`config.mk`:
```
export PLATFORM = ihp-sg13g2
export DESIGN_NAME = uart_loop_seq
export DESIGN_NICKNAME = d
export VERILOG_FILES = /design/src/rtl/uart_loop_pkg.sv /design/src/rtl/uart_loop_cmp.sv /design/src/rtl/uart_loop_seq.sv
export SDC_FILE = /design/constraint.sdc
export NUM_CORES = 1
export LEC_CHECK = 0
export ABC_AREA = 1
export BUFFER_PORTS_ARGS = -buffer_cell sg13g2_buf_2
export CAP_MARGIN = 10
export CORE_AREA = 25 25 130 133
export CTS_CLUSTER_SIZE = 5
export DETAILED_ROUTE_END_ITERATION = 10
export DIE_AREA = 0 0 155 158
export PLACE_DENSITY = 0.8
export SYNTH_ARGS = -nofsm -noshare
export SYNTH_HDL_FRONTEND = slang
export SYNTH_SLANG_ARGS = --single-unit
```
`constraint.sdc`:
```
create_clock -name sys_clk -period 1.6 [get_ports sys_clk]
set_input_delay 0.16 -clock sys_clk [delete_from_list [all_inputs] [get_ports sys_clk]]
set_output_delay 0.16 -clock sys_clk [all_outputs]
set_load 0.1 [all_outputs]
```
`src/rtl/uart_loop_pkg.sv`:
```
// rtl/uart_loop_pkg.sv - shared types, abort codes and defaults for the UART loopback sequencer
package uart_loop_pkg;

    localparam int         DEF_NUM_BYTES  = 256;
    localparam int         DEF_RX_TIMEOUT = 50000;
    localparam logic [7:0] DEF_SEED       = 8'h00;

    localparam logic [1:0] ERR_NONE    = 2'd0;
    localparam logic [1:0] ERR_TIMEOUT = 2'd1;
    localparam logic [1:0] ERR_OVF     = 2'd2;
    localparam logic [1:0] ERR_UNF     = 2'd3;

    typedef enum logic [2:0] {
        ST_IDLE,
        ST_SEND,
        ST_WAIT_RX,
        ST_WRITE,
        ST_DRAIN,
        ST_CHECK,
        ST_FIN
    } loop_state_t;

endpackage

```
`src/rtl/uart_loop_cmp.sv`:
```
// rtl/uart_loop_cmp.sv - expected-byte counter, saturating mismatch counter and pass evaluation
module uart_loop_cmp
    import uart_loop_pkg::*;
#(
    parameter int         NUM_BYTES = DEF_NUM_BYTES,
    parameter logic [7:0] SEED      = DEF_SEED,
    localparam int        IW        = $clog2(NUM_BYTES + 1)
) (
    input  logic          sys_clk,
    input  logic          sys_rst_n,
    input  logic          clear,
    input  logic          step,
    input  logic          eval,
    input  logic [7:0]    data,
    input  logic [1:0]    code,
    output logic [IW-1:0] rd_idx,
    output logic [8:0]    err_cnt,
    output logic          pass
);

    logic [7:0] expected;
    logic [8:0] err_cnt_nxt;

    assign expected = SEED + 8'(rd_idx);

    // pass is evaluated on the same edge as the final compare, so it uses the next count
    always_comb begin
        err_cnt_nxt = err_cnt;
        if (step && (data != expected) && (err_cnt != 9'h1FF))
            err_cnt_nxt = err_cnt + 9'd1;
    end

    always_ff @(posedge sys_clk or negedge sys_rst_n) begin
        if (!sys_rst_n) begin
            rd_idx  <= '0;
            err_cnt <= '0;
            pass    <= 1'b0;
        end else if (clear) begin
            rd_idx  <= '0;
            err_cnt <= '0;
            pass    <= 1'b0;
        end else begin
            if (step)
                rd_idx <= rd_idx + IW'(1);
            err_cnt <= err_cnt_nxt;
            if (eval)
                pass <= (err_cnt_nxt == 9'd0) && (code == ERR_NONE);
        end
    end

endmodule

```
`src/rtl/uart_loop_seq.sv`:
```
// rtl/uart_loop_seq.sv - UART self-loopback and FIFO test sequencer
module uart_loop_seq
    import uart_loop_pkg::*;
#(
    parameter int         NUM_BYTES  = DEF_NUM_BYTES,
    parameter int         RX_TIMEOUT = DEF_RX_TIMEOUT,
    parameter logic [7:0] SEED       = DEF_SEED
) (
    input  logic       sys_clk,
    input  logic       sys_rst_n,
    input  logic       start,
    output logic       tx_en,
    output logic [7:0] tx_data,
    input  logic       tx_busy,
    input  logic       rx_done,
    input  logic [7:0] rx_data,
    output logic       fifo_wr_en,
    output logic [7:0] fifo_din,
    input  logic       fifo_full,
    output logic       fifo_rd_en,
    input  logic [7:0] fifo_dout,
    input  logic       fifo_empty,
    output logic       busy,
    output logic       done,
    output logic       pass,
    output logic [8:0] err_cnt,
    output logic [1:0] err_code
);

    localparam int            IW       = $clog2(NUM_BYTES + 1);
    localparam int            TW       = $clog2(RX_TIMEOUT + 1);
    localparam logic [IW-1:0] LAST_IDX = IW'(NUM_BYTES - 1);
    localparam logic [IW-1:0] NUM_IDX  = IW'(NUM_BYTES);

    loop_state_t   state;
    logic [IW-1:0] idx;
    logic [IW-1:0] rd_idx;
    logic [TW-1:0] timer;
    logic          fin_go;
    logic [1:0]    fin_code;
    logic          clear;
    logic          step;

    assign clear = (state == ST_IDLE) && start;
    assign step  = (state == ST_CHECK);

    // FIFO strobes follow the registered state so the flag seen is the one at the write/read edge
    assign fifo_wr_en = (state == ST_WRITE) && !fifo_full;
    assign fifo_rd_en = (state == ST_DRAIN) && !fifo_empty;

    always_comb begin
        fin_go   = 1'b0;
        fin_code = ERR_NONE;
        case (state)
            ST_WAIT_RX: if (!rx_done && timer == '0) begin
                fin_go   = 1'b1;
                fin_code = ERR_TIMEOUT;
            end
            ST_WRITE: if (fifo_full) begin
                fin_go   = 1'b1;
                fin_code = ERR_OVF;
            end
            ST_DRAIN: if (fifo_empty && rd_idx < NUM_IDX) begin
                fin_go   = 1'b1;
                fin_code = ERR_UNF;
            end
            ST_CHECK: if (rd_idx == LAST_IDX) begin
                fin_go   = 1'b1;
                fin_code = ERR_NONE;
            end
            default: ;
        endcase
    end

    always_ff @(posedge sys_clk or negedge sys_rst_n) begin
        if (!sys_rst_n) begin
            state    <= ST_IDLE;
            idx      <= '0;
            timer    <= '0;
            tx_en    <= 1'b0;
            tx_data  <= 8'h00;
            fifo_din <= 8'h00;
            busy     <= 1'b0;
            done     <= 1'b0;
            err_code <= ERR_NONE;
        end else begin
            tx_en <= 1'b0;
            done  <= 1'b0;
            case (state)
                ST_IDLE: if (start) begin
                    state    <= ST_SEND;
                    busy     <= 1'b1;
                    idx      <= '0;
                    err_code <= ERR_NONE;
                end
                ST_SEND: if (!tx_busy) begin
                    tx_en   <= 1'b1;
                    tx_data <= SEED + 8'(idx);
                    timer   <= TW'(RX_TIMEOUT);
                    state   <= ST_WAIT_RX;
                end
                ST_WAIT_RX: begin
                    if (rx_done) begin
                        fifo_din <= rx_data;
                        state    <= ST_WRITE;
                    end else if (timer != '0) begin
                        timer <= timer - TW'(1);
                    end
                end
                ST_WRITE: if (!fifo_full) begin
                    idx   <= idx + IW'(1);
                    state <= (idx == LAST_IDX) ? ST_DRAIN : ST_SEND;
                end
                ST_DRAIN: state <= ST_CHECK;
                ST_CHECK: state <= ST_DRAIN;
                ST_FIN:   state <= ST_IDLE;
                default:  state <= ST_IDLE;
            endcase
            // done and the abort code appear in the FIN cycle itself
            if (fin_go) begin
                state    <= ST_FIN;
                done     <= 1'b1;
                busy     <= 1'b0;
                err_code <= fin_code;
            end
        end
    end

    uart_loop_cmp #(
        .NUM_BYTES (NUM_BYTES),
        .SEED      (SEED)
    ) u_cmp (
        .sys_clk   (sys_clk),
        .sys_rst_n (sys_rst_n),
        .clear     (clear),
        .step      (step),
        .eval      (fin_go),
        .data      (fifo_dout),
        .code      (fin_code),
        .rd_idx    (rd_idx),
        .err_cnt   (err_cnt),
        .pass      (pass)
    );

endmodule

```
`ihp-sg13g2_excerpts/config.mk`:
```
# From ihp-sg13g2/config.mk (excerpt)
# The design's config.mk overrides what is set with ?=.
export DONT_USE_CELLS += \
sg13g2_lgcp_1 \
sg13g2_sighold \
sg13g2_slgcp_1 \
sg13g2_dfrbp_2
export IO_PLACER_V ?= Metal2
export IO_PLACER_H ?= Metal3
export MIN_ROUTING_LAYER    ?= Metal2
export MAX_ROUTING_LAYER    ?= Metal5
```
`ihp-sg13g2_excerpts/tech.lef`:
```
# From ihp-sg13g2/lef/sg13g2_tech.lef (excerpt)
LAYER Metal1
  TYPE ROUTING ;
  DIRECTION HORIZONTAL ;
  PITCH 0.42 ;
  WIDTH 0.16 ;
END Metal1
LAYER Metal2
  TYPE ROUTING ;
  DIRECTION VERTICAL ;
  PITCH 0.48 ;
  WIDTH 0.20 ;
END Metal2
LAYER Metal3
  TYPE ROUTING ;
  DIRECTION HORIZONTAL ;
  PITCH 0.42 ;
  WIDTH 0.20 ;
END Metal3
LAYER Metal4
  TYPE ROUTING ;
  DIRECTION VERTICAL ;
  PITCH 0.48 ;
  WIDTH 0.20 ;
END Metal4
LAYER Metal5
  TYPE ROUTING ;
  DIRECTION HORIZONTAL ;
  PITCH 0.42 ;
  WIDTH 0.20 ;
END Metal5
# From ihp-sg13g2/lef/sg13g2_stdcell.lef (excerpt)
SITE CoreSite
  CLASS CORE ;
  SIZE 0.48 BY 3.78 ;
END CoreSite
```
`ihp-sg13g2_excerpts/setRC.tcl`:
```
# From ihp-sg13g2/setRC.tcl (excerpt)
# kohm/um and pF/um, for estimates until the routed wires are extracted.
set_layer_rc -layer Metal2 -resistance 2.53519E-03 -capacitance 1.69121E-04
set_layer_rc -layer Metal3 -resistance 1.54329E-03 -capacitance 1.82832E-04
set_layer_rc -layer Metal4 -resistance 6.31424E-04 -capacitance 1.66454E-04
set_layer_rc -layer Metal5 -resistance 6.84051E-04 -capacitance 8.57431E-05
set_wire_rc -signal -resistance 2.07259E-03 -capacitance 1.73072E-04
set_wire_rc -clock -resistance 2.48603E-03 -capacitance 1.44812E-04
```
`ihp-sg13g2_excerpts/cells.lib`:
```
/* Parts of the Liberty data used for synthesis and timing (excerpt, values as in the source).
   Cells: for some kinds of gate, the type with the most instances after synthesis of the first run.
   Some cells of the worst setup path after synthesis of the first run are included. Delay tables
   are given for some arcs of that path, cut to the rows and columns near its slews and loads. Other
   cells, attributes and tables are omitted. */
/* ihp-sg13g2/lib/sg13g2_stdcell_typ_1p20V_25C.lib */
library (sg13g2_stdcell_typ_1p20V_25C) {
  delay_model : table_lookup;
  capacitive_load_unit (1,pf);
  leakage_power_unit : "1pW";
  time_unit : "1ns";
  voltage_unit : "1V";
  nom_temperature : 25;
  nom_voltage : 1.2;
  operating_conditions (sg13g2_stdcell_typ_1p20V_25C) {
    process : 1;
    temperature : 25;
    voltage : 1.2;
  }
  lu_table_template (TIMING_DELAY_7x7ds1) {
    variable_1 : input_net_transition;
    variable_2 : total_output_net_capacitance;
  }
  cell (sg13g2_dfrbpq_1) {
    area : 48.9888;
    cell_leakage_power : 510.516;
    pin (Q) {
      direction : "output";
      function : "IQ";
      timing () {
        related_pin : "CLK";
        timing_sense : non_unate;
        timing_type : rising_edge;
        cell_rise (TIMING_DELAY_7x7ds1) {
          index_1 ("0.0186, 0.0966");
          index_2 ("0.108, 0.18, 0.3");
          values ( \
            "0.456284, 0.655461, 0.98727", \
            "0.494267, 0.693571, 1.02603" \
          );
        }
      }
    }
    pin (CLK) {
      direction : "input";
      capacitance : 0.00276968;
    }
    pin (D) {
      direction : "input";
      capacitance : 0.00141962;
    }
    pin (RESET_B) {
      direction : "input";
      capacitance : 0.00508666;
    }
    ff (IQ,IQN) {
      clear : "RESET_B'";
      clocked_on : "CLK";
      next_state : "D";
    }
  }
  cell (sg13g2_inv_1) {
    area : 5.4432;
    cell_leakage_power : 63.0032;
    pin (Y) {
      direction : "output";
      function : "!(A)";
    }
    pin (A) {
      direction : "input";
      capacitance : 0.00286745;
    }
  }
  cell (sg13g2_nand2_1) {
    area : 7.2576;
    cell_leakage_power : 81.2456;
    pin (Y) {
      direction : "output";
      function : "!(A*B)";
      timing () {
        related_pin : "A";
        timing_sense : negative_unate;
        timing_type : combinational;
        cell_rise (TIMING_DELAY_7x7ds1) {
          index_1 ("0.0186, 0.0966");
          index_2 ("0.001, 0.0234, 0.039");
          values ( \
            "0.022718, 0.0868603, 0.130096", \
            "0.0437056, 0.129513, 0.174291" \
          );
        }
      }
    }
    pin (A) {
      direction : "input";
      capacitance : 0.00288593;
    }
    pin (B) {
      direction : "input";
      capacitance : 0.00297812;
    }
  }
  cell (sg13g2_nand3_1) {
    area : 9.072;
    pin (Y) {
      direction : "output";
      function : "!(A*B*C)";
      timing () {
        related_pin : "A";
        timing_sense : negative_unate;
        timing_type : combinational;
        cell_fall (TIMING_DELAY_7x7ds1) {
          index_1 ("0.0186, 0.0966");
          index_2 ("0.001, 0.0234");
          values ( \
            "0.0439296, 0.180243", \
            "0.0694206, 0.217081" \
          );
        }
      }
    }
    pin (A) {
      direction : "input";
      capacitance : 0.00287977;
    }
    pin (B) {
      direction : "input";
      capacitance : 0.00300949;
    }
    pin (C) {
      direction : "input";
      capacitance : 0.00297917;
    }
  }
  cell (sg13g2_nor2_1) {
    area : 7.2576;
    cell_leakage_power : 82.9235;
    pin (Y) {
      direction : "output";
      function : "!(A+B)";
      timing () {
        related_pin : "B";
        timing_sense : negative_unate;
        timing_type : combinational;
        cell_fall (TIMING_DELAY_7x7ds1) {
          index_1 ("0.0186, 0.0966");
          index_2 ("0.001, 0.0234, 0.039");
          values ( \
            "0.0219387, 0.0737406, 0.108211", \
            "0.0431965, 0.119781, 0.157191" \
          );
        }
      }
    }
    pin (A) {
      direction : "input";
      capacitance : 0.00304068;
    }
    pin (B) {
      direction : "input";
      capacitance : 0.00291906;
    }
  }
  cell (sg13g2_nor2b_1) {
    area : 9.072;
    pin (Y) {
      direction : "output";
      function : "!(A+!B_N)";
      timing () {
        related_pin : "A";
        timing_sense : negative_unate;
        timing_type : combinational;
        cell_rise (TIMING_DELAY_7x7ds1) {
          index_1 ("0.0186, 0.0966, 0.174");
          index_2 ("0.001, 0.0234");
          values ( \
            "0.035322, 0.168088", \
            "0.0582541, 0.20336", \
            "0.0706163, 0.236802" \
          );
        }
      }
      timing () {
        related_pin : "B_N";
        timing_sense : positive_unate;
        timing_type : combinational;
        cell_rise (TIMING_DELAY_7x7ds1) {
          index_1 ("0.0186, 0.0966, 0.174");
          index_2 ("0.001, 0.0234");
          values ( \
            "0.0718906, 0.203199", \
            "0.105429, 0.236985", \
            "0.126989, 0.258726" \
          );
        }
      }
    }
    pin (A) {
      direction : "input";
      capacitance : 0.00292348;
    }
    pin (B_N) {
      direction : "input";
      capacitance : 0.00226593;
    }
  }
}
```
* Use of the excerpt's cells after synthesis of the first run
Instances and area:
- dfrbpq_1 | number 68, area of all instances 3331.2 um^2
- nor2_1 | number 57, area of all instances 413.7 um^2
- inv_1 | number 50, area of all instances 272.2 um^2
- nand2_1 | number 49, area of all instances 355.6 um^2
- nor2b_1 | number 15, area of all instances 136.1 um^2
- nand3_1 | number 10, area of all instances 90.7 um^2
- types not in the excerpt (21) | number 127, area of all instances 1418.9 um^2
- total | number 376, area of all instances 6018.4 um^2

* Slew, load and delay along the worst setup path after synthesis of the first run
Ideal clock, no wire load.
Start of the path: kind reg-to-reg, clock arrival at the launching flip-flop 0.0000 ns
Arc by arc:
- dfrbpq_1 | arc CLK to Q, edge in and out rise to rise, input transition 0.0000 ns, fanout 4, output load 0.1112 pF, arc delay 0.4561 ns, output arrival 0.4561 ns
- nand2_1 | arc B to Y, edge in and out rise to fall, input transition 0.4552 ns, fanout 2, output load 0.0059 pF, arc delay 0.1409 ns, output arrival 0.5970 ns
- nor2_1 | arc A to Y, edge in and out fall to rise, input transition 0.1079 ns, fanout 3, output load 0.0092 pF, arc delay 0.1186 ns, output arrival 0.7156 ns
- nand2_1 | arc A to Y, edge in and out rise to fall, input transition 0.1030 ns, fanout 2, output load 0.0059 pF, arc delay 0.0792 ns, output arrival 0.7948 ns
- nor2b_1 | arc A to Y, edge in and out fall to rise, input transition 0.0601 ns, fanout 1, output load 0.0058 pF, arc delay 0.0771 ns, output arrival 0.8718 ns
- nor2_2 | arc B to Y, edge in and out rise to fall, input transition 0.0730 ns, fanout 5, output load 0.0145 pF, arc delay 0.0584 ns, output arrival 0.9302 ns
- nand2_1 | arc B to Y, edge in and out fall to rise, input transition 0.0408 ns, fanout 2, output load 0.0061 pF, arc delay 0.0496 ns, output arrival 0.9798 ns
- nor2_1 | arc B to Y, edge in and out rise to fall, input transition 0.0496 ns, fanout 2, output load 0.0057 pF, arc delay 0.0432 ns, output arrival 1.0230 ns
- nor2_1 | arc B to Y, edge in and out fall to rise, input transition 0.0325 ns, fanout 2, output load 0.0053 pF, arc delay 0.0653 ns, output arrival 1.0883 ns
- nor2b_1 | arc B_N to Y, edge in and out rise to rise, input transition 0.0976 ns, fanout 1, output load 0.0029 pF, arc delay 0.1170 ns, output arrival 1.2052 ns
- nand3_1 | arc A to Y, edge in and out rise to fall, input transition 0.0467 ns, fanout 1, output load 0.0028 pF, arc delay 0.0647 ns, output arrival 1.2699 ns
- nor2_1 | arc B to Y, edge in and out fall to rise, input transition 0.0562 ns, fanout 1, output load 0.0031 pF, arc delay 0.0594 ns, output arrival 1.3294 ns
- nand2_1 | arc B to Y, edge in and out rise to fall, input transition 0.0516 ns, fanout 1, output load 0.0028 pF, arc delay 0.0536 ns, output arrival 1.3829 ns
- nand2_1 | arc A to Y, edge in and out fall to rise, input transition 0.0342 ns, fanout 1, output load 0.0014 pF, arc delay 0.0282 ns, output arrival 1.4111 ns
End of the path: arrival time 1.4111 ns, required time 1.4806 ns, path slack 0.0695 ns

==> results of run 1 <==
==> cell usage after synthesis <==
library cell	n	area, µm²
nand3b_1	4	50.80
nand2_1	49	355.6
nor2_1	57	413.7
inv_2	1	7.258
o21ai_1	24	217.7
buf_1	2	14.52
nand3_1	10	90.72
buf_4	3	43.55
nor3_2	2	32.66
a21oi_1	24	217.7
nor2b_1	15	136.1
nand2_2	3	32.66
nor3_1	12	108.9
a221oi_1	1	14.52
nand2b_1	5	45.36
xnor2_1	12	174.2
dfrbpq_1	68	3331
and2_1	3	27.22
nand4_1	5	54.43
inv_1	50	272.2
and3_1	1	12.70
buf_8	2	47.17
a21o_1	3	38.10
xor2_1	1	14.52
nor4_1	1	10.89
mux2_1	8	145.2
nor2_2	10	108.9
==> power by group <==
| group | total (mW) | switching [mW] | internal, mW |
|---|---|---|---|
| Clock | 1.25 | 0.475 | 0.775 |
| Combinational | 2.38 | 1.76 | 0.617 |
| Sequential | 3.13 | 0.177 | 2.95 |
| Total | 6.76 | 2.41 | 4.34 |
==> cells by family after synthesis <==
family | synth area share (%)
flip-flops | 55.35
AND/OR/NAND/NOR | 24.60
multiplexers | 2.412
buffers and inverters | 6.391
AO/OA/AOI/OAI | 8.110
XOR/XNOR | 3.135
==> metrics by stage <==
stage / hold slack (ps) / util [%] / setup WS (ps) / power, mW / std cells
6_report: 31.83 / 65.31 / 125.8 / 6.756 / 488
4_1_cts: 0.6952 / 64.71 / 125.8 / 6.782 / 484
5_1_grt: 7.512 / 65.31 / 1.442 / 7.094 / 488
2_1_floorplan: 257.0 / - / 69.48 / 5.005 / 376
3_3_place_gp: 272.9 / 59.97 / 190.1 / 5.446 / 451
3_5_place_dp: 286.7 / 59.97 / 142.2 / 5.508 / 451
==> routing by layer <==
metal   part of all wire (%)  global-route usage, %  vias to the layer above
Metal4                   4.5                0.05754                        0
Metal5                     0                      0                        -
Metal1                     -                      -                     1462
Metal2                    52                  16.47                     1246
Metal3                    44                  9.687                       87
==> worst min path at each step <==
stage	end	from	slack (ps)
finish	fifo_din[7]	rx_data[7]	30
global route	fifo_din[7]	rx_data[7]	8
CTS	fifo_din[5]	rx_data[5]	0.7
detailed placement	u_cmp.pass	u_cmp.pass	290
global placement	idx[4]	idx[4]	270
floorplan	busy	sys_rst_n	260
==> state kept, by name, indices dropped and copies added, names as in the netlist <==
name / flops
busy: 1
done: 1
err_code: 2
fifo_din: 8
idx: 9
state: 3
timer: 16
tx_data: 8
tx_en: 1
u_cmp.err_cnt: 9
u_cmp.pass: 1
u_cmp.rd_idx: 9
==> timing repair <==
item                       CTS  global route
setup endpoints to repair    0            13
hold endpoints to repair     4             2
gates resized for setup      0             4
hold buffers                 4             2
setup buffers                0             2
==> critical path, delay by kind of cell (launching register included) <==
kind / cells / cell delay [ps]
xor gates and xnor gates: 1 / 120
buffers and inverters: 2 / 150
DFF: 1 / 200
and+or+nand+nor: 9 / 900
==> area by class of cell <==
cell class	instances	area [µm²]	area share (%)
sequential	68	3331	46.27
multi-input combinational	250	2321	32.23
timing repair buffer	90	811.0	11.27
clock buffer	17	391.9	5.444
inverter	51	279.4	3.881
clock inverter	12	65.32	0.9073
==> impl_metrics.env, run 1 <==
export IMPL_die_h_um=158
export IMPL_drt_wl_total_mm=11.11
export IMPL_ys_seq_area_share_pct=55.35
export IMPL_ant_nets=0
export IMPL_final_common_cell="dfrbpq_1"
export IMPL_hold_viol=0
export IMPL_vias=2795
export IMPL_critical_path_max_fanout=5
export IMPL_yosys_cell_types_count=27
export IMPL_worst_setup_path_type="reg2reg"
export IMPL_h_tree_depth=4
export IMPL_syn2layout_area_growth_pct=19.63
export IMPL_fin_tns_setup_ps=0
export IMPL_setup_viol=0
export IMPL_dr_pass1_iters=4
export IMPL_initial_core_util_pct=54.59
export IMPL_crit_path_end="u_cmp.pass"
export IMPL_io_buffers=55
export IMPL_worst_path_largest_cell_delay_ps=200
export IMPL_diodes=0
export IMPL_worst_pin_slew_ps=281.4
export IMPL_cts_tree="done"
export IMPL_crit_chain="inv_1 -> nand2_1 -> nor2_2 -> inv_1 -> nor2_2 -> nand3_1 -> nor2b_1 -> xnor2_1 -> nand2_1 -> nor2_1 -> nand2_1 -> nand2_1"
export IMPL_timing_slew_headroom_pct=88.78
export IMPL_synth_seq_cells=68
export IMPL_first_iter_violations=146
export IMPL_crit_top_cell="nand2_1"
export IMPL_cts_buffers=17
export IMPL_avgSynthCellArea_um2=16.01
export IMPL_n_tap_cell=0
export IMPL_final_cell_mix="dfrbpq_1, inv_1, buf_2, nor2_1, nand2_1"
export IMPL_overflow=0
export IMPL_wl_metal2_mm=5.739
export IMPL_clock_latency_ps=330
export IMPL_die_area_um2=24490
export IMPL_cap_viol_max_count=0
export IMPL_route_metal4_wl_um=499
export IMPL_rsz0062_at_grt="yes"
export IMPL_final_nets=501
export IMPL_antenna_found_initial=0
export IMPL_reg2reg_to="u_cmp.pass"
export IMPL_mappedNetlistArea_um2=6018
export IMPL_power_density_nw_per_um2=938.4
export IMPL_min_period_over_period_pct=92.14
export IMPL_slew_violations=0
export IMPL_dp_hpwl_mm=8.764
export IMPL_placed_area_um2=6612
export IMPL_drv_fanout=1
export IMPL_clockBufferDepth=2
export IMPL_grt_use_total_pct=6.337
export IMPL_r2r_start="state[1]"
export IMPL_wl_metal3_mm=4.871
export IMPL_grt_pass1_vias=2776
export IMPL_wire_per_inst_um=22.77
export IMPL_grt_pass1_wl_mm=17.21
export IMPL_critPathCaptureType="register"
export IMPL_drive_gt1_share_pct=19.26
export IMPL_required_ps=1820
export IMPL_violations="fanout limit"
export IMPL_worstHoldPathType="in2reg"
export IMPL_cpMaxStageDelayCell="dfrbpq_1"
export IMPL_place_congestion=0.5246
export IMPL_max_freq_ghz=0.6783
export IMPL_run_status="complete, but fails checks"
export IMPL_finalCriticalPeriod_ps=1474
export IMPL_hold_depth=2
export IMPL_power_leakage_nw=278.8
export IMPL_core_um2=11020
export IMPL_drc_errors=0
export IMPL_worstSetupStartpointType="register"
export IMPL_crit_start="state[1]"
export IMPL_clock_sinks=68
export IMPL_cp_data_arrival_time_ps=1690
export IMPL_ios=56
export IMPL_finClkSkew_ps=5.162
export IMPL_fp_dieW_um=155
export IMPL_syn_nets=399
export IMPL_ff2ff_setup_slack_ps=130
export IMPL_synth_yosys_warnings=1
export IMPL_rows=28
export IMPL_viasPerCell=5.727
export IMPL_irDropWorstVdd_mv=11.82
export IMPL_cts_root_buf="buf_4"
export IMPL_synthCells=376
export IMPL_fin_area_um2=7200
export IMPL_grt_max_degree=17
export IMPL_num_fill_cells=568
export IMPL_clk_pin_slew_ps=30
export IMPL_reg2reg_depth=12
No activity file was read; power rests on OpenSTA's default activity.
==> inputs of run 2 (changes only) <==
--- a/config.mk
+++ b/config.mk
@@ -8,11 +8,11 @@
 export ABC_AREA = 1
 export BUFFER_PORTS_ARGS = -buffer_cell sg13g2_buf_2
 export CAP_MARGIN = 10
-export CORE_AREA = 25 25 130 133
+export CORE_AREA = 25 25 105 167
 export CTS_CLUSTER_SIZE = 5
 export DETAILED_ROUTE_END_ITERATION = 10
-export DIE_AREA = 0 0 155 158
-export PLACE_DENSITY = 0.8
+export DIE_AREA = 0 0 130 192
+export PLACE_DENSITY = 0.79
 export SYNTH_ARGS = -nofsm -noshare
 export SYNTH_HDL_FRONTEND = slang
 export SYNTH_SLANG_ARGS = --single-unit
==> run 2 against run 1 <==
Effect of this change: the run still ends with fanout limit unresolved; largest power group unchanged; setup slack gained 5.0 ps; sequential cell count unchanged; clock-buffer cell count did not move; hold slack gained 26 ps; sequential share of layout area decreased by 1.6 points; die area is 1.9% higher.
==> impl_metrics.env, run 2 (synthesis results as in run 1) <==
export IMPL_comb_power_share_pct=31.2
export IMPL_crit_top_cell="nand2_2"
export IMPL_clockBufferDepth=2
export IMPL_worst_path_largest_cell_delay_ps=200
export IMPL_pwr_share_seq_pct=41.1
export IMPL_cp_buffers_inverters=3
export IMPL_largest_reg_flops=16
export IMPL_finalCriticalPeriod_ps=1469
export IMPL_grt_max_degree=17
export IMPL_final_common_cell="dfrbpq_1"
export IMPL_clk_pin_slew_ps=30
export IMPL_clockPowerShare_pct=27.7
export IMPL_rows=37
export IMPL_hold_viol=0
export IMPL_grt_use_total_pct=6.408
export IMPL_required_ps=1760
export IMPL_path_delay_family="simple AND/OR/NAND/NOR gates"
export IMPL_grt_pass1_wl_mm=17.72
export IMPL_switching_power_mw=2.540
export IMPL_num_fill_cells=556
export IMPL_worst_setup_path_type="reg2reg"
export IMPL_hp_start="rx_data[3]"
export IMPL_first_iter_violations=161
export IMPL_overflow=0
export IMPL_reg2reg_depth=13
export IMPL_intPower_mw=5.071
export IMPL_die_area_um2=24960
export IMPL_final_cells=483
export IMPL_fin_tns_setup_ps=0
export IMPL_cts_root_buf="buf_8"
export IMPL_die_h_um=192
export IMPL_top_register="timer"
export IMPL_final_cell_mix="dfrbpq_1, inv_1, nor2_1, buf_2, nand2_1"
export IMPL_setup_viol=0
export IMPL_worstHoldPathType="in2reg"
export IMPL_switching_share_pct=33.38
export IMPL_vias=2686
export IMPL_final_nets=496
export IMPL_cts_buffers=17
export IMPL_drv_fanout=1
export IMPL_hold_depth=2
export IMPL_worst_path_stages=13
export IMPL_crit_chain="nor3_2 -> nand4_1 -> buf_2 -> nor2_2 -> nand2_2 -> nor2_2 -> nand2_2 -> nand2_2 -> buf_1 -> nor2_1 -> inv_1 -> nand2_1 -> o21ai_1"
export IMPL_setup_ws_ps=130.7
export IMPL_wire_per_inst_um=23.22
export IMPL_h_tree_depth=4
export IMPL_power_density_nw_per_um2=1021
export IMPL_cts_tree="done"
export IMPL_ant_nets=0
export IMPL_r2r_start="timer[3]"
export IMPL_cp_data_arrival_time_ps=1630
export IMPL_max_freq_ghz=0.6806
export IMPL_dr_pass1_iters=4
export IMPL_antenna_found_initial=0
export IMPL_diodes=0
export IMPL_finalPower_mw=7.612
export IMPL_critical_path_max_fanout=8
export IMPL_worstSetupStartpointType="register"
export IMPL_run_status="complete, but fails checks"
export IMPL_holdWs_ps=57.41
export IMPL_drive_gt1_share_pct=19.05
export IMPL_core_um2=11080
export IMPL_min_period_over_period_pct=91.83
export IMPL_syn2layout_area_growth_pct=23.85
export IMPL_dp_hpwl_mm=8.922
export IMPL_drc_errors=0
export IMPL_initial_core_util_pct=54.33
export IMPL_rsz0062_at_grt="yes"
export IMPL_finClkSkew_ps=5.819
export IMPL_worst_pin_slew_ps=249.6
export IMPL_timing_slew_headroom_pct=90.05
export IMPL_critPathCaptureType="register"
export IMPL_place_congestion=0.4836
export IMPL_grt_pass1_vias=2708
export IMPL_crit_start="timer[3]"
export IMPL_violations="fanout limit"
export IMPL_slew_violations=0
export IMPL_irDropWorstVdd_mv=13.89
export IMPL_drt_wl_total_mm=11.21
export IMPL_cap_viol_max_count=0
export IMPL_clock_sinks=68
export IMPL_io_buffers=55
export IMPL_viasPerCell=5.561
export IMPL_power_leakage_nw=272.6
export IMPL_cpMaxStageDelayCell="dfrbpq_1"
export IMPL_fp_dieW_um=130
export IMPL_dpl_cell_count=452
export IMPL_n_tap_cell=0
export IMPL_ios=56
export IMPL_clock_latency_ps=290
export IMPL_post_place_ws_ps=80.98
[run 2: area by class of cell]
| cell class | count | area [µm²] | area share, % |
|---|---|---|---|
| clock buffer | 17 | 749.3 | 10.05 |
| clock inverter | 12 | 65.32 | 0.8763 |
| inverter | 51 | 281.2 | 3.773 |
| timing repair buffer | 85 | 720.3 | 9.664 |
| multi-input combinational | 250 | 2306 | 30.94 |
| sequential | 68 | 3331 | 44.69 |
[run 2: what timing repair did]
action                                  4_1_cts  5_1_grt
hold buffers                                  0        0
endpoints found under the setup margin        0       11
setup buffers                                 0        2
resized for setup                             0        2
[run 2: path summary, 6_finish.rpt]
| path | to | slack [ps] |
|---|---|---|
| setup / recovery | timer[7] | 130 |
| hold / removal | fifo_din[3] | 60 |
| setup reg to reg | timer[7] | 130 |
| hold reg to reg | idx[4] | 290 |
| max in group asynchronous | idx[4] | 980 |
| min in group asynchronous | timer[9] | 80 |
[run 2: power groups by stage]
stage,sequential [mW],clock [mW],combinational (mW)
final,3.13,2.11,2.38
after global routing,3.17,2.21,2.55
after CTS,3.14,2.14,2.38
after detailed placement,3.15,0,2.37
after global placement,3.14,0,2.32
after floorplan,4.05,0,0.956
[run 2: metrics by stage]
| step | util, % | area (µm²) |
|---|---|---|
| after floorplan | - | 6018 |
| after global placement | 59.74 | 6617 |
| after detailed placement | 59.74 | 6617 |
| after CTS | 67.09 | 7432 |
| after global routing | 67.29 | 7454 |
| final | 67.29 | 7454 |
[run 2: routing by layer]
layer   track usage, %  wire length (µm)  share of wire [%]  vias up
Metal1               -                 -                  -     1462
Metal4               0               317                2.8        0
Metal2           19.17              7020                 63     1172
Metal5               0                 0                  0        -
Metal3           7.943              3875                 35       52
==> inputs of run 3 (changes only) <==
--- a/config.mk
+++ b/config.mk
@@ -8,11 +8,11 @@
 export ABC_AREA = 1
 export BUFFER_PORTS_ARGS = -buffer_cell sg13g2_buf_2
 export CAP_MARGIN = 10
-export CORE_AREA = 25 25 105 167
+export CORE_AREA = 25 25 122 197
 export CTS_CLUSTER_SIZE = 5
 export DETAILED_ROUTE_END_ITERATION = 10
-export DIE_AREA = 0 0 130 192
-export PLACE_DENSITY = 0.79
+export DIE_AREA = 0 0 147 222
 export SYNTH_ARGS = -nofsm -noshare
 export SYNTH_HDL_FRONTEND = slang
+export SYNTH_HIERARCHICAL = 1
 export SYNTH_SLANG_ARGS = --single-unit
==> run 3 against run 2 <==
Effect of this change: hold slack better by 4.1 ps; first-iteration DRC count is 23% higher; total power is 0.48% lower; sequential share of layout area is 3.2 points lower; critical endpoint is now u_cmp/pass; global-route usage is 0.85 points lower; highest routed layer unchanged; routed wire length is 12% higher; synthesized area is 6.3% higher; critical path depth is 3 higher; sequential cell count stayed put; die area is 31% higher; cell count is 12% higher; the run ends with fanout limit, setup timing unresolved.
==> impl_metrics.env, run 3 <==
export IMPL_synth_yosys_warnings=4
export IMPL_holdPathEnd="fifo_din[1]"
export IMPL_vias=3058
export IMPL_dr_pass1_iters=4
export IMPL_ios=56
export IMPL_route_metal4_wl_um=559
export IMPL_timing_slew_headroom_pct=86.50
export IMPL_worst_pin_slew_ps=338.4
export IMPL_grt_pass1_wl_mm=19.80
export IMPL_comb_power_share_pct=31.1
export IMPL_syn2layout_area_growth_pct=25.58
export IMPL_clk_pin_slew_ps=30
export IMPL_fp_dieW_um=147
export IMPL_finalCriticalPeriod_ps=1629
export IMPL_worstSetupStartpointType="register"
export IMPL_power_leakage_nw=570.7
export IMPL_required_ps=1770
export IMPL_min_period_over_period_pct=101.8
export IMPL_yosys_cell_types_count=29
export IMPL_ys_seq_area_share_pct=52.07
export IMPL_avgSynthCellArea_um2=15.34
export IMPL_core_um2=16410
export IMPL_drive_gt1_share_pct=25.93
export IMPL_synth_top_area_cell="dfrbpq_1"
export IMPL_synth_common_cells="dfrbpq_1, nand2_1, inv_1"
export IMPL_cts_buffers=17
export IMPL_holdWs_ps=61.50
export IMPL_drc_errors=0
export IMPL_irDropWorstVdd_mv=7.992
export IMPL_rsz0062_at_grt="yes"
export IMPL_run_status="complete, but fails checks"
export IMPL_wl_metal3_mm=4.715
export IMPL_hold_viol=0
export IMPL_place_congestion=0.5016
export IMPL_dp_hpwl_mm=9.971
export IMPL_max_freq_ghz=0.6139
export IMPL_wl_metal2_mm=7.322
export IMPL_drt_wl_total_mm=12.60
export IMPL_setup_ws_ps=-28.84
export IMPL_top_register="timer"
export IMPL_viasPerCell=5.663
export IMPL_setup_viol=1
export IMPL_wire_per_inst_um=23.33
export IMPL_die_area_um2=32630
export IMPL_synth_seq_cells=68
export IMPL_critical_path_max_fanout=3
export IMPL_switching_power_mw=2.509
export IMPL_final_seq_area_um2=3333
export IMPL_grt_use_total_pct=5.555
export IMPL_ant_nets=0
export IMPL_grt_pass1_vias=3068
export IMPL_syn_nets=440
export IMPL_clockBufferDepth=2
export IMPL_first_iter_violations=198
export IMPL_mappedNetlistArea_um2=6398
export IMPL_r2r_start="timer[1]"
export IMPL_clockPowerShare_pct=27.9
export IMPL_pwr_share_seq_pct=41.0
export IMPL_worst_setup_path_type="reg2reg"
export IMPL_grt_max_degree=17
export IMPL_overflow=0
export IMPL_hold_depth=2
export IMPL_reg2reg_depth=16
export IMPL_synth_top_area_share_pct=52.07
export IMPL_largest_reg_flops=16
export IMPL_critPathCaptureType="register"
export IMPL_slew_violations=0
export IMPL_clock_sinks=68
export IMPL_final_cell_mix="inv_1, dfrbpq_1, nand2_1, buf_2, nor2_1"
export IMPL_h_tree_depth=4
export IMPL_final_nets=553
export IMPL_num_fill_cells=968
export IMPL_finClkSkew_ps=5.355
export IMPL_worstHoldPathType="in2reg"
export IMPL_initial_core_util_pct=38.98
export IMPL_rows=45
export IMPL_n_tap_cell=0
export IMPL_cts_tree="done"
export IMPL_multi_input_area_um2=2649
export IMPL_clock_latency_ps=290
export IMPL_cap_viol_max_count=0
export IMPL_hold_buffers=0
export IMPL_violations="fanout limit, setup timing"
export IMPL_switching_share_pct=33.12
export IMPL_antenna_found_initial=0
export IMPL_synthCells=417
export IMPL_synth_area_top_cells="dfrbpq_1, nand2_1, nor2_1, inv_1, o21ai_1"
export IMPL_io_buffers=55
export IMPL_power_density_nw_per_um2=942.8
export IMPL_reg2reg_to="u_cmp/pass"
export IMPL_synthFlopType="dfrbpq_1"
export IMPL_post_place_ws_ps=-0.07760
export IMPL_routed_top_layer="Metal4"
export IMPL_hp_start="rx_data[1]"
export IMPL_cp_data_arrival_time_ps=1800
export IMPL_die_h_um=222
export IMPL_intPower_mw=5.066
export IMPL_diodes=0
export IMPL_ff2ff_setup_slack_ps=-30
export IMPL_drv_fanout=1
export IMPL_cts_root_buf="buf_8"
export IMPL_synthMostInstantiatedCell="dfrbpq_1"
## run 3: worst max-delay path by stage
stage | start | end | depth (start not counted)
4_1_cts | timer[1] | u_cmp/pass | 16
5_1_grt | timer[1] | u_cmp/pass | 16
2_1_floorplan | timer[0] | u_cmp/pass | 16
3_3_place_gp | timer[0] | u_cmp/pass | 16
6_report | timer[1] | u_cmp/pass | 16
3_5_place_dp | timer[0] | u_cmp/pass | 16
## run 3: critical path: stages (launching register included)
cell and delay, ps:
dfrbpq_2 180, nor2_2 80, nand2_2 90, nor3_2 110
nand4_1 150, nor3_2 120, nand3_1 150, nand2_2 60
inv_2 40, nor4_2 90, nor2b_2 140, nand2_2 60
nor2_2 50, nand2_2 60, nor2_2 60, nand2_2 50
nand2_2 30
## run 3: kinds of logic (layout without fill, tap and decap cells)
family / Yosys count / in the layout / synth area share [%]
AO/OA/AOI/OAI: 56 / 56 / 8.196
multiplexers: 8 / 8 / 2.269
flip-flops: 68 / 68 / 52.07
buffers and inverters: 72 / 195 / 7.090
XOR/XNOR: 10 / 10 / 2.269
AND/OR/NAND/NOR: 203 / 203 / 28.11
## run 3: power groups by stage
stage | combinational, mW | sequential [mW] | clock, mW
CTS | 2.29 | 3.11 | 2.15
finish | 2.36 | 3.11 | 2.11
floorplan | 0.973 | 3.87 | 0
detailed placement | 2.28 | 3.13 | 0
global placement | 2.26 | 3.11 | 0
global route | 2.55 | 3.15 | 2.22
## run 3: final cells by class
cell class	instances	area share [%]
inverters	67	4.901
repair buffers	99	10.50
clock inverters	12	0.8130
clock buffers	17	9.327
flip-flops and latches	68	41.49
multi-input cells	277	32.97
## run 3: repair_timing
item                                    in CTS  in global routing
cloned                                       0                  0
endpoints found under the setup margin       1                 13
pin swaps                                    0                  6
gates resized for setup                      1                 13
setup buffers                                0                  8
hold endpoints to repair                     0                  0
## run 3: metrics by stage
step	TNS [ps]	utilization (%)	power [mW]	area, µm²	cells
floorplan	-48.98	-	4.842	6401	417
global placement	0	43.29	5.378	7105	503
detailed placement	-0.07760	43.29	5.409	7105	503
CTS	0	48.28	7.554	7923	532
global route	-415.1	48.96	7.927	8034	540
finish	-28.84	48.96	7.575	8034	540
## run 3: routing by layer
layer,vias to the layer above,GRT usage (%)
Metal1,1635,-
Metal2,1339,15.85
Metal3,84,7.393
Metal4,0,0.04272
Metal5,-,0
